**src/rtl/tank_plant_pkg.sv**
```systemverilog
// tank_plant_pkg: shared defaults, sensor encoding and threshold helper for the tank plant
package tank_plant_pkg;
  localparam int LEVEL_W_DEF    = 8;
  localparam int LEVEL_MAX_DEF  = 200;
  localparam int LOW_TH_DEF     = 50;
  localparam int HIGH_TH_DEF    = 150;
  localparam int PUMP_RATE_DEF  = 2;
  localparam int DRAIN_RATE_DEF = 1;
  localparam int DRAIN_DIV_DEF  = 4;
  localparam int INIT_LEVEL_DEF = 0;
  localparam int HYST_DEF       = 4;
  typedef enum logic [1:0] {
    SENS_EMPTY = 2'b00,
    SENS_LOW   = 2'b01,
    SENS_FULL  = 2'b11
  } sens_e;
  function automatic sens_e sense(int lvl, int low_th, int high_th);
    return lvl >= high_th ? SENS_FULL : lvl >= low_th ? SENS_LOW : SENS_EMPTY;
  endfunction
endpackage

```
**src/rtl/tank_plant_if.sv**
```systemverilog
// tank_plant_if: pump commands in, level sensors and status out
interface tank_plant_if
  import tank_plant_pkg::*;
#(
  parameter int LEVEL_W = LEVEL_W_DEF
);
  logic B1;
  logic B2;
  logic drain_en;
  logic I;
  logic S;
  logic [LEVEL_W-1:0] level;
  logic overflow;
  logic dry;
  modport master (output B1, B2, drain_en, input I, S, level, overflow, dry);
  modport slave (input B1, B2, drain_en, output I, S, level, overflow, dry);
endinterface

```
**src/rtl/tank_drain_tick.sv**
```systemverilog
// tank_drain_tick: divides drain_en into one tick every DRAIN_DIV cycles, restarting when drain_en drops
module tank_drain_tick
  import tank_plant_pkg::*;
#(
  parameter int DRAIN_DIV = DRAIN_DIV_DEF
) (
  input  logic clk,
  input  logic reset,
  input  logic drain_en,
  output logic drain_tick
);
  localparam int CW = DRAIN_DIV > 1 ? $clog2(DRAIN_DIV) : 1;
  logic [CW-1:0] cnt;
  assign drain_tick = drain_en && cnt == CW'(DRAIN_DIV - 1);
  // count consumption cycles, wrapping on the tick
  always_ff @(posedge clk)
    cnt <= (reset || !drain_en || drain_tick) ? '0 : cnt + 1'b1;
endmodule

```
**src/rtl/tank_plant.sv**
```systemverilog
// tank_plant: water tank model with saturating level and I/S sensors; TANK_PLANT_HYST_EN adds sensor hysteresis
module tank_plant
  import tank_plant_pkg::*;
#(
  parameter int LEVEL_W    = LEVEL_W_DEF,
  parameter int LEVEL_MAX  = LEVEL_MAX_DEF,
  parameter int LOW_TH     = LOW_TH_DEF,
  parameter int HIGH_TH    = HIGH_TH_DEF,
  parameter int PUMP_RATE  = PUMP_RATE_DEF,
  parameter int DRAIN_RATE = DRAIN_RATE_DEF,
  parameter int DRAIN_DIV  = DRAIN_DIV_DEF,
`ifdef TANK_PLANT_HYST_EN
  parameter int HYST       = HYST_DEF,
`endif
  parameter int INIT_LEVEL = INIT_LEVEL_DEF
) (
  input logic clk,
  input logic reset,
  tank_plant_if.slave bus
);
  localparam int SW = LEVEL_W + 2;
  logic tick;
  logic signed [SW-1:0] sum;
  logic [LEVEL_W-1:0] next_level;
  logic over;
  logic under;
  logic i_next;
  logic s_next;
  tank_drain_tick #(.DRAIN_DIV(DRAIN_DIV)) u_tick (
    .clk(clk),
    .reset(reset),
    .drain_en(bus.drain_en),
    .drain_tick(tick)
  );
  // single net step of pumps and drain, clamped to the tank range, then sensors from the new level
  always_comb begin
    sum = signed'({2'b00, bus.level}) + SW'(PUMP_RATE * (int'(bus.B1) + int'(bus.B2)))
        - (tick ? SW'(DRAIN_RATE) : SW'(0));
    over = sum > SW'(LEVEL_MAX);
    under = sum[SW-1];
    next_level = over ? LEVEL_W'(LEVEL_MAX) : under ? '0 : LEVEL_W'(sum);
`ifdef TANK_PLANT_HYST_EN
    i_next = int'(next_level) >= LOW_TH ? 1'b1 : int'(next_level) < LOW_TH - HYST ? 1'b0 : bus.I;
    s_next = int'(next_level) >= HIGH_TH ? 1'b1 : int'(next_level) < HIGH_TH - HYST ? 1'b0 : bus.S;
`else
    {s_next, i_next} = sense(int'(next_level), LOW_TH, HIGH_TH);
`endif
  end
  // level, sensors and sticky flags all update on the same edge
  always_ff @(posedge clk)
    if (reset) begin
      bus.level <= LEVEL_W'(INIT_LEVEL);
      {bus.S, bus.I} <= sense(INIT_LEVEL, LOW_TH, HIGH_TH);
      bus.overflow <= 1'b0;
      bus.dry <= 1'b0;
    end else begin
      bus.level <= next_level;
      bus.I <= i_next;
      bus.S <= s_next;
      bus.overflow <= bus.overflow | over;
      bus.dry <= bus.dry | under;
    end
endmodule
```
**src/flat_wrapper.sv**
```systemverilog
// flat-port wrapper written by rule: the top's interface ports become plain ports
module tank_plant_flat import tank_plant_pkg::*;
#(
  parameter int LEVEL_W    = LEVEL_W_DEF,
  parameter int LEVEL_MAX  = LEVEL_MAX_DEF,
  parameter int LOW_TH     = LOW_TH_DEF,
  parameter int HIGH_TH    = HIGH_TH_DEF,
  parameter int PUMP_RATE  = PUMP_RATE_DEF,
  parameter int DRAIN_RATE = DRAIN_RATE_DEF,
  parameter int DRAIN_DIV  = DRAIN_DIV_DEF,

  parameter int INIT_LEVEL = INIT_LEVEL_DEF
)
  (clk, reset, bus_B1, bus_B2, bus_drain_en, bus_I, bus_S, bus_level, bus_overflow, bus_dry);
  tank_plant_if #(.LEVEL_W(LEVEL_W)) bus_i ();
  input logic clk;
  input logic reset;
  input wire logic [$bits(bus_i.B1)-1:0] bus_B1;
  input wire logic [$bits(bus_i.B2)-1:0] bus_B2;
  input wire logic [$bits(bus_i.drain_en)-1:0] bus_drain_en;
  output wire logic [$bits(bus_i.I)-1:0] bus_I;
  output wire logic [$bits(bus_i.S)-1:0] bus_S;
  output wire logic [$bits(bus_i.level)-1:0] bus_level;
  output wire logic [$bits(bus_i.overflow)-1:0] bus_overflow;
  output wire logic [$bits(bus_i.dry)-1:0] bus_dry;
  assign bus_i.B1 = bus_B1;
  assign bus_i.B2 = bus_B2;
  assign bus_i.drain_en = bus_drain_en;
  assign bus_I = bus_i.I;
  assign bus_S = bus_i.S;
  assign bus_level = bus_i.level;
  assign bus_overflow = bus_i.overflow;
  assign bus_dry = bus_i.dry;
  tank_plant #(.LEVEL_W(LEVEL_W), .LEVEL_MAX(LEVEL_MAX), .LOW_TH(LOW_TH), .HIGH_TH(HIGH_TH), .PUMP_RATE(PUMP_RATE), .DRAIN_RATE(DRAIN_RATE), .DRAIN_DIV(DRAIN_DIV), .INIT_LEVEL(INIT_LEVEL)) u_core (.clk(clk), .reset(reset), .bus(bus_i));
endmodule
```
**config.mk**
```make
export PLATFORM = ihp-sg13g2
export DESIGN_NAME = tank_plant_flat
export DESIGN_NICKNAME = d
export VERILOG_FILES = /design/src/rtl/tank_plant_pkg.sv /design/src/rtl/tank_plant_if.sv /design/src/rtl/tank_drain_tick.sv /design/src/rtl/tank_plant.sv /design/src/flat_wrapper.sv
export SDC_FILE = /design/constraint.sdc
export NUM_CORES = 1
export LEC_CHECK = 0
export BUFFER_PORTS_ARGS = -buffer_cell sg13g2_buf_4
export CAP_MARGIN = 20
export CORE_MARGIN = 25
export CORE_UTILIZATION = 36
export CTS_CLUSTER_SIZE = 4
export DETAILED_ROUTE_END_ITERATION = 10
export GPL_TIMING_DRIVEN = 0
export PLACE_DENSITY = 0.64
export SETUP_SLACK_MARGIN = 0.5
export SLEW_MARGIN = 30
export SYNTH_ARGS = -nofsm -noshare
export SYNTH_HDL_FRONTEND = slang
export SYNTH_HIERARCHICAL = 1
export SYNTH_SLANG_ARGS = --single-unit
```
**constraint.sdc**
```tcl
create_clock -name clk -period 2.2 [get_ports clk]
set_input_delay 0.44 -clock clk [delete_from_list [all_inputs] [get_ports clk]]
set_output_delay 0.44 -clock clk [all_outputs]
set_load 0.005 [all_outputs]
```
==> results.json, run 1 <==
{
  "layout_commonest_cell": "buf_1",
  "finalSetupViolations": 0,
  "layout-drive-gt1-share_pct": 15.9,
  "dp.cells": 197,
  "rsz0062_at_grt": "yes",
  "via_per_inst": 6.11,
  "final_hold_viol_count": 0,
  "irDropWorstVdd_mv": 3.77,
  "ant_nets": 0,
  "clockRootBuffer": "buf_4",
  "tritoncts": "done",
  "max_freq_mhz": 577,
  "ys_warn_count": 5,
  "final_cells": 227,
  "hpwl_um": 3570,
  "yosysSeqAreaShare_pct": 32.0,
  "arrival_ns": 1.80,
  "htreeDepth": 1,
  "port_buffers": 16,
  "outcome": "finished clean",
  "cp_max_fo": 8,
  "syn-instance-count": 160,
  "report.final.slew_viol_count": 0,
  "die_y_um": 127,
  "synth_area_per_cell_sq_um": 13.4,
  "tap_cells": 0,
  "grt_pass1_vias": 1334,
  "final_util_pct": 49.3,
  "syn-cell-area_sq_um": 2150,
  "die-area_sq_um": 16200,
  "n_fill_cell": 357,
  "place_area_sq_um": 2530,
  "drt-initial-drc-count": 124,
  "fin_setup_tns_ns": 0,
  "place.gp.congestion": 0.475,
  "coreArea_sq_um": 5770,
  "die_x_um": 127,
  "regArea_sq_um": 686,
  "clk_latency_ns": 0.18,
  "path_clk_slew_ns": 0.05,
  "ys_ff_latch": 14,
  "setup_ws_ns": 0.468,
  "grt.overflow.total": 0,
  "io_pins": 17,
  "path_class": "input port to flop",
  "synth_cell_types": 30,
  "cts_inserted_buffers": 3,
  "grt_max_degree": 9,
  "power.density_nw_per_um2": 236,
  "antenna_found_initial": 0,
  "track_usage_pct": 4.24,
  "synthFlopType": "dfrbpq_1",
  "worstPathRequired_ns": 2.26,
  "critPathLaunchType": "input port",
  "slew-limit-headroom_pct": 92.0,
  "area_growth_pct": 32.6,
  "fp-row-count": 20,
  "finalInstanceArea_sq_um": 2850,
  "drv_fanout": 0,
  "cts_sinks": 14,
  "antenna_cells": 0,
  "period_minus_slack_ns": 1.73,
  "num_vias": 1386,
  "postCtsHoldBufs": 0,
  "clock_path_buffers": 2,
  "multi_input_area_sq_um": 1350,
  "endpoint_kind": "flop",
  "skew_ns": 0.00818,
  "grt_pass1_wl_um": 7880,
  "fin_crit_sh_pct": 78.7,
  "initial_utilization_pct": 37.2,
  "finalNetCount": 234,
  "p_leak_uw": 0.196,
  "wl_per_cell_um": 20.9,
  "drcViolationCount": 0,
  "wl_um": 4740,
  "drt_pre_antenna_iters": 4,
  "pre_cts_ws_ns": 0.0713,
  "tightestPinTransition_ns": 0.200,
  "mostFrequentLayoutCells": "buf_1, buf_4, nor2_1",
  "maxCapViolations": 0,
  "hp-class": "flop to flop"
}
cells by family (layout without fill, tap and decap cells):
group / after synthesis / in the layout / share of synthesized area, %
AND/OR/NAND/NOR: 81 / 81 / 37.1
AO/OA/AOI/OAI: 40 / 40 / 20.3
buffers and inverters: 16 / 71 / 5.24
flip-flops: 14 / 14 / 32.0
XOR/XNOR: 7 / 7 / 4.73
other: 2 / 14 / 0.676
power by group:
part	total, uW	internal (uW)	switching [uW]
Sequential	363	358	4.93
Clock	109	50.6	58.5
Combinational	199	95.4	103
worst max-delay path, stage by stage:
cell and delay (ns):
buf_4 0.07, buf_2 0.08, buf_1 0.16, and2_1 0.14
o21ai_1 0.10, a21o_1 0.15, a221oi_1 0.17, buf_2 0.15
nor2_1 0.05, a21oi_1 0.08, and4_1 0.17, nor3_2 0.04
Yosys cell counts (3+ instances only):
cell type | count | area [sq um]
nand2_1 | 10 | 72.6
a22oi_1 | 4 | 43.4
and4_1 | 4 | 58.1
o21ai_1 | 9 | 81.6
inv_1 | 7 | 38.1
nor2b_1 | 5 | 45.4
nand2b_1 | 5 | 45.4
nand3b_1 | 4 | 50.8
or2_1 | 3 | 27.2
nand3_1 | 5 | 45.4
dfrbpq_1 | 14 | 686
nand4_1 | 4 | 43.5
xnor2_1 | 7 | 102
or3_1 | 4 | 50.8
buf_1 | 7 | 50.8
nor2_1 | 15 | 109
nor3_1 | 4 | 36.3
a21o_1 | 9 | 114
a221oi_1 | 6 | 87.1
a21oi_1 | 12 | 109
and3_1 | 5 | 63.5
and2_1 | 7 | 63.5
metal layers:
layer	up-vias	wire, um	global-route usage [%]
Metal4	0	368	0.205
Metal1	701	-	-
Metal5	-	0	0
Metal3	76	1920	5.91
Metal2	609	2460	11.6
stage by stage:
| stage | total power, uW | hold slack, ns |
|---|---|---|
| after floorplan | 490 | 0.253 |
| after global placement | 532 | 0.266 |
| after detailed placement | 543 | 0.276 |
| after CTS | 669 | 0.291 |
| after global routing | 711 | 0.305 |
| final | 671 | 0.283 |
final timing paths:
| check | from | endpoint | slack [ns] | depth (start not counted) |
|---|---|---|---|---|
| max | bus_B1 | u_core/bus.I$_SDFF_PP0_ | 0.47 | 12 |
| min | u_core/u_tick/cnt[0]$_SDFF_PP0_ | u_core/u_tick/cnt[0]$_SDFF_PP0_ | 0.28 | 1 |
| max reg2reg | u_core/bus.level[2]$_SDFF_PP0_ | u_core/bus.S$_SDFF_PP0_ | 0.54 | 11 |
| min reg2reg | u_core/u_tick/cnt[0]$_SDFF_PP0_ | u_core/u_tick/cnt[0]$_SDFF_PP0_ | 0.28 | 1 |
repair_timing:
action	4_1_cts	5_1_grt
pin swaps	11	5
gates resized for setup	8	5
setup buffers	26	1
setup endpoints to repair	9	9
flip-flops by register name, indices dropped and copies added, names as in the netlist:
| signal | cells |
|---|---|
| u_core/bus.I | 1 |
| u_core/bus.S | 1 |
| u_core/bus.dry | 1 |
| u_core/bus.level | 8 |
| u_core/bus.overflow | 1 |
| u_core/u_tick/cnt | 2 |
cell type report:
type | count | share of cell area [%]
buffer | 9 | 2.68
multi-input combinational | 128 | 47.5
clock buffer | 3 | 1.53
inverter | 7 | 1.34
tie | 14 | 3.57
timing repair buffer | 52 | 19.3
sequential | 14 | 24.1
Note: power is estimated with default switching activity, not from simulation.
==> run 2, diff against run 1 <==
--- a/config.mk
+++ b/config.mk
@@ -12,7 +12,7 @@
 export CTS_CLUSTER_SIZE = 4
 export DETAILED_ROUTE_END_ITERATION = 10
 export GPL_TIMING_DRIVEN = 0
-export PLACE_DENSITY = 0.64
+export PLACE_DENSITY = 0.66
 export SETUP_SLACK_MARGIN = 0.5
 export SLEW_MARGIN = 30
 export SYNTH_ARGS = -nofsm -noshare
==> constraint.sdc (replaced) <==
create_clock -name clk -period 1.44 [get_ports clk]
set_input_delay 0.288 -clock clk [delete_from_list [all_inputs] [get_ports clk]]
set_output_delay 0.288 -clock clk [all_outputs]
set_load 0.005 [all_outputs]
==> run 2 against run 1 <==
Net effect:
- the flow now finishes with violations (setup timing)
- largest power group unchanged
- combinational power rose by 68%
- global-route usage is 0.39 points higher
- core utilization increased by 3.2 points
- cell count increased by 5.3%
- sequential power increased by 53%
- clock power up 44%
- wire length up 11%
- count of clock-buffer cells in the layout is the same
- register-to-register slack got worse by 0.78 ns
- via count up 4.0%
- clock skew is 0.0026 ns lower
- critical endpoint is now u_core/bus.level[0]$_SDFF_PP0_
- flip-flop and latch count did not move
==> results.json, run 2 (same netlist as run 1, synthesis figures left out) <==
{
  "outcome": "finished, violations left",
  "violations": "setup timing",
  "path_cells": "and3_2 > xnor2_1 > buf_1 > buf_1 > buf_1 > buf_1 > buf_1 > buf_1 > buf_1 > buf_1 > buf_1 > buf_1 > buf_1 > buf_1 > buf_1 > buf_1 > buf_1 > buf_2 > nor2_2",
  "tap_cells": 0,
  "clock_path_buffers": 2,
  "grt_pass1_wl_um": 8730,
  "p_seq_share_pct": 53.1,
  "hpwl_um": 3690,
  "grt.overflow.total": 0,
  "largestRegisters": "u_core/bus.level (8), u_core/u_tick/cnt (2)",
  "port_buffers": 16,
  "rsz0062_at_grt": "yes",
  "num_vias": 1441,
  "die_y_um": 127,
  "drt_pre_antenna_iters": 4,
  "slew-limit-headroom_pct": 92.1,
  "worst_r2r_endpoint": "u_core/bus.level[0]$_SDFF_PP0_",
  "cpMaxStageDelayCell": "dfrbpq_1",
  "cp_max_fo": 3,
  "switching_share_pct": 24.7,
  "regMostFlops": "u_core/bus.level",
  "switchingPower_uw": 259,
  "die_x_um": 127,
  "power_frac_comb_pct": 31.9,
  "layout-drive-gt1-share_pct": 25.5,
  "drt-initial-drc-count": 78,
  "ff2ff_setup_slack_ns": -0.24,
  "clockRootBuffer": "buf_4",
  "arrival_ns": 1.74,
  "cp_common_cell": "buf_1",
  "grt_max_degree": 9,
  "antenna_found_initial": 0,
  "place_area_sq_um": 2540,
  "fin_crit_sh_pct": 116,
  "cts_sinks": 14,
  "finalNetCount": 246,
  "ant_nets": 0,
  "final_cells": 239,
  "area_growth_pct": 41.3,
  "wl_per_cell_um": 22.1,
  "htreeDepth": 1,
  "dp.cells": 197,
  "place.gp.congestion": 0.473,
  "metal2Wirelength_um": 2780,
  "r2r_cells": 19,
  "grt_pass1_vias": 1379,
  "hp-class": "input port to flop",
  "irDropWorstVdd_mv": 3.71,
  "finalInstanceArea_sq_um": 3030,
  "power.density_nw_per_um2": 345,
  "path_clk_slew_ns": 0.05,
  "initial_utilization_pct": 37.2,
  "finalSetupViolations": 9,
  "tritoncts": "done",
  "mostFrequentLayoutCells": "buf_1, buf_4, tiehi",
  "p_int_uw": 789,
  "layout_commonest_cell": "buf_1",
  "fp-row-count": 20,
  "report.final.slew_viol_count": 0,
  "maxCapViolations": 0,
  "postCtsHoldBufs": 0,
  "setup_ws_ns": -0.237,
  "antenna_cells": 0,
  "cts_inserted_buffers": 3,
  "critPathLaunchType": "flop",
  "track_usage_pct": 4.63,
  "min_to": "u_core/bus.dry$_SDFF_PP0_",
  "critPathMaxStageDelay_ns": 0.18,
  "period_minus_slack_ns": 1.68,
  "power_frac_clock_pct": 15.0,
  "drv_fanout": 0,
  "wl_um": 5270,
  "via_per_inst": 6.03,
  "p_leak_uw": 0.184,
  "dr_wl_metal3_um": 2040,
  "path_class": "flop to flop",
  "clk_latency_ns": 0.18,
  "die-area_sq_um": 16200,
  "max_freq_mhz": 596,
  "timing.rr.start": "u_core/u_tick/cnt[1]$_SDFF_PP0_",
  "top_layer": "Metal4",
  "drcViolationCount": 0,
  "coreArea_sq_um": 5770,
  "min_from": "reset",
  "endpoint_kind": "flop",
  "final_hold_viol_count": 0,
  "wl_metal4_um": 453,
  "worstHoldPathCells": 2,
  "io_pins": 17,
  "tightestPinTransition_ns": 0.199,
  "skew_ns": 0.00556,
  "worstPathRequired_ns": 1.51,
  "largest_register_ff_count": 8
}
run 2: worst max path at each step:
stage	start	end	slack (ns)	cells past startpoint
global route	u_core/u_tick/cnt[1]$_SDFF_PP0_	u_core/bus.level[0]$_SDFF_PP0_	-0.38	19
CTS	u_core/u_tick/cnt[0]$_SDFF_PP0_	u_core/bus.I$_SDFF_PP0_	-0.16	9
global placement	bus_drain_en	u_core/bus.I$_SDFF_PP0_	-0.57	10
detailed placement	bus_drain_en	u_core/bus.I$_SDFF_PP0_	-0.56	10
floorplan	bus_drain_en	u_core/bus.I$_SDFF_PP0_	-0.18	9
finish	u_core/u_tick/cnt[1]$_SDFF_PP0_	u_core/bus.level[0]$_SDFF_PP0_	-0.24	19
run 2: critical path, delay by kind of cell, from the launching register on:
family	cells	cell delay, ns
xor gates and xnor gates	1	0.11
buffers and inverters	16	1.07
and+or+nand+nor	2	0.20
DFF	1	0.18
run 2: cell type report:
class	count	area (sq um)
Buffer	9	96.2
Clock buffer	3	43.5
Fill cell	357	2740
Inverter	7	38.1
Multi-Input combinational cell	128	1390
Sequential cell	14	691
Tie cell	14	102
Timing Repair Buffer	64	675
run 2: metal layers:
metal / global-route usage, % / up-vias
Metal4: 0.117 / 0
Metal5: 0 / -
Metal2: 13.2 / 638
Metal1: - / 725
Metal3: 6.09 / 78
run 2: repair_timing:
item	in CTS	in global routing
setup buffers	33	6
pin swaps	18	12
gates resized for setup	30	7
hold endpoints to repair	0	0
setup endpoints to repair	12	12
run 2: power by group through the flow:
stage | clock (uW) | sequential, uW | combinational, uW
finish | 157 | 557 | 334
global route | 179 | 558 | 371
CTS | 161 | 557 | 324
detailed placement | 0 | 564 | 271
global placement | 0 | 563 | 257
floorplan | 0 | 561 | 189
run 2: per-stage QoR:
step	utilization (%)	setup slack, ns	setup TNS (ns)	total power (uW)	hold slack, ns
after global routing	52.6	-0.376	-2.63	1110	0.254
after floorplan	-	-0.181	-0.841	750	0.253
final	52.6	-0.237	-1.52	1050	0.254
after CTS	51.1	-0.163	-0.795	1040	0.256
after global placement	43.0	-0.574	-4.55	820	0.265
after detailed placement	44.1	-0.562	-4.42	835	0.279
==> run 3, diff against run 2 <==
--- a/config.mk
+++ b/config.mk
@@ -13,9 +13,11 @@
 export DETAILED_ROUTE_END_ITERATION = 10
 export GPL_TIMING_DRIVEN = 0
 export PLACE_DENSITY = 0.66
+export REMOVE_ABC_BUFFERS = 1
 export SETUP_SLACK_MARGIN = 0.5
 export SLEW_MARGIN = 30
 export SYNTH_ARGS = -nofsm -noshare
 export SYNTH_HDL_FRONTEND = slang
 export SYNTH_HIERARCHICAL = 1
 export SYNTH_SLANG_ARGS = --single-unit
+export TNS_END_PERCENT = 1
==> run 3 against run 2 <==
Net effect:
- the flow still finishes with violations (setup timing)
- flip-flop and latch count unchanged
- total power down 0.49%
- cell area down 2.6%
- critical path depth up 1
- global-route usage down 0.16 points
==> results.json, run 3 (same netlist as run 1, synthesis figures left out) <==
{
  "clock_path_buffers": 2,
  "arrival_ns": 1.77,
  "switching_share_pct": 24.9,
  "antenna_cells": 0,
  "clockRootBuffer": "buf_4",
  "grt_pass1_wl_um": 8430,
  "fin_crit_sh_pct": 119,
  "antenna_found_initial": 0,
  "tritoncts": "done",
  "worstPathRequired_ns": 1.50,
  "drt_pre_antenna_iters": 4,
  "slew-limit-headroom_pct": 87.6,
  "endpoint_kind": "flop",
  "tap_cells": 0,
  "fp-row-count": 20,
  "ant_nets": 0,
  "path_class": "flop to flop",
  "num_vias": 1439,
  "io_pins": 17,
  "violations": "setup timing",
  "port_buffers": 16,
  "p_total_uw": 1040,
  "report.final.slew_viol_count": 0,
  "coreArea_sq_um": 5770,
  "power_frac_clock_pct": 15.3,
  "hpwl_um": 3590,
  "final_util_pct": 51.2,
  "max_freq_mhz": 585,
  "htreeDepth": 1,
  "ff2ff_setup_slack_ns": -0.27,
  "outcome": "finished, violations left",
  "skew_ns": 0.000434,
  "finalSetupViolations": 10,
  "grt.overflow.total": 0,
  "wl_um": 5340,
  "drcViolationCount": 0,
  "cts_sinks": 14,
  "die-area_sq_um": 16200,
  "initial_utilization_pct": 37.2,
  "p_leak_uw": 0.193,
  "regMostFlops": "u_core/bus.level",
  "drt-initial-drc-count": 140,
  "area_growth_pct": 37.6,
  "p_seq_share_pct": 53.7,
  "setup_ws_ns": -0.269,
  "final_hold_viol_count": 0,
  "tightestPinTransition_ns": 0.311,
  "maxCapViolations": 0,
  "grt_max_degree": 9,
  "rsz0062_at_grt": "yes",
  "die_x_um": 127,
  "die_y_um": 127,
  "finalNetCount": 239,
  "cts_inserted_buffers": 3,
  "irDropWorstVdd_mv": 3.28,
  "largestRegisters": "u_core/bus.level (8), u_core/u_tick/cnt (2)",
  "path_clk_slew_ns": 0.05,
  "layout_commonest_cell": "buf_1",
  "period_minus_slack_ns": 1.71,
  "clk_latency_ns": 0.18,
  "hp-class": "input port to flop",
  "power.density_nw_per_um2": 353,
  "wl_per_cell_um": 23.0,
  "postCtsHoldBufs": 0,
  "place.gp.congestion": 0.472,
  "via_per_inst": 6.20,
  "mostFrequentLayoutCells": "buf_1, buf_4, tiehi",
  "p_int_uw": 783,
  "layout-drive-gt1-share_pct": 22.8,
  "critPathLaunchType": "flop",
  "switchingPower_uw": 260,
  "largest_register_ff_count": 8,
  "n_fill_cell": 341,
  "drv_fanout": 0,
  "grt_pass1_vias": 1389,
  "track_usage_pct": 4.47,
  "power_frac_comb_pct": 31.0,
  "cp_max_fo": 3
}
==> run 3: critical path, stage by stage (launching register included) <==
cell      delay (ns)
dfrbpq_1        0.19
and3_2          0.16
xnor2_1         0.08
buf_1           0.08
buf_1           0.06
buf_1           0.06
buf_2           0.07
buf_2           0.07
buf_2           0.07
buf_2           0.07
buf_2           0.07
buf_2           0.07
buf_1           0.06
buf_1           0.06
buf_1           0.06
buf_1           0.06
buf_1           0.06
buf_1           0.06
buf_1           0.06
buf_2           0.07
nor2_2          0.04
==> run 3: power groups by stage <==
stage                     Combinational (uW)  Clock [uW]  Sequential, uW
after floorplan                          154           0             580
after CTS                                302         164             559
after detailed placement                 255           0             565
after global placement                   216           0             588
final                                    323         160             560
after global routing                     350         178             560
==> run 3: layout make-up <==
class / instances / area (sq um) / share of cell area, %
inverter: 7 / 38.1 / 1.29
sequential: 14 / 689 / 23.3
timing repair buffer: 66 / 700 / 23.7
multi-input combinational: 128 / 1380 / 46.7
clock buffer: 3 / 43.5 / 1.47
tie: 14 / 102 / 3.44
==> run 3: final timing paths <==
check,startpoint,end,depth (start not counted)
setup / recovery,u_core/u_tick/cnt[1]$_SDFF_PP0_,u_core/bus.level[0]$_SDFF_PP0_,20
hold / removal,reset,u_core/bus.overflow$_SDFF_PP0_,2
setup reg to reg,u_core/u_tick/cnt[1]$_SDFF_PP0_,u_core/bus.level[0]$_SDFF_PP0_,20
hold reg to reg,u_core/bus.dry$_SDFF_PP0_,u_core/bus.dry$_SDFF_PP0_,2
==> run 3: layer usage <==
layer	vias up	GRT usage (%)	wire length, um	share of wire [%]
Metal1	712	-	-	-
Metal2	653	12.4	3020	57
Metal3	74	6.07	1930	36
Metal4	0	0.263	385	7.2
Metal5	-	0	0	0
==> run 3: timing repair <==
action | 4_1_cts | 5_1_grt
setup buffers | 32 | 5
endpoints found under the setup margin | 15 | 15
resized for setup | 17 | 20
pin swaps | 13 | 13
==> run 3: per-stage QoR <==
step	hold slack (ns)	worst slack, ns	std cells	cell area (sq um)	setup TNS, ns
2_1_floorplan	0.253	-0.290	163	2160	-1.81
3_3_place_gp	0.264	-0.704	179	2390	-5.93
3_5_place_dp	0.271	-0.651	192	2490	-5.44
4_1_cts	0.250	-0.205	227	2850	-1.32
5_1_grt	0.243	-0.390	232	2950	-2.91
6_report	0.251	-0.269	232	2950	-1.80
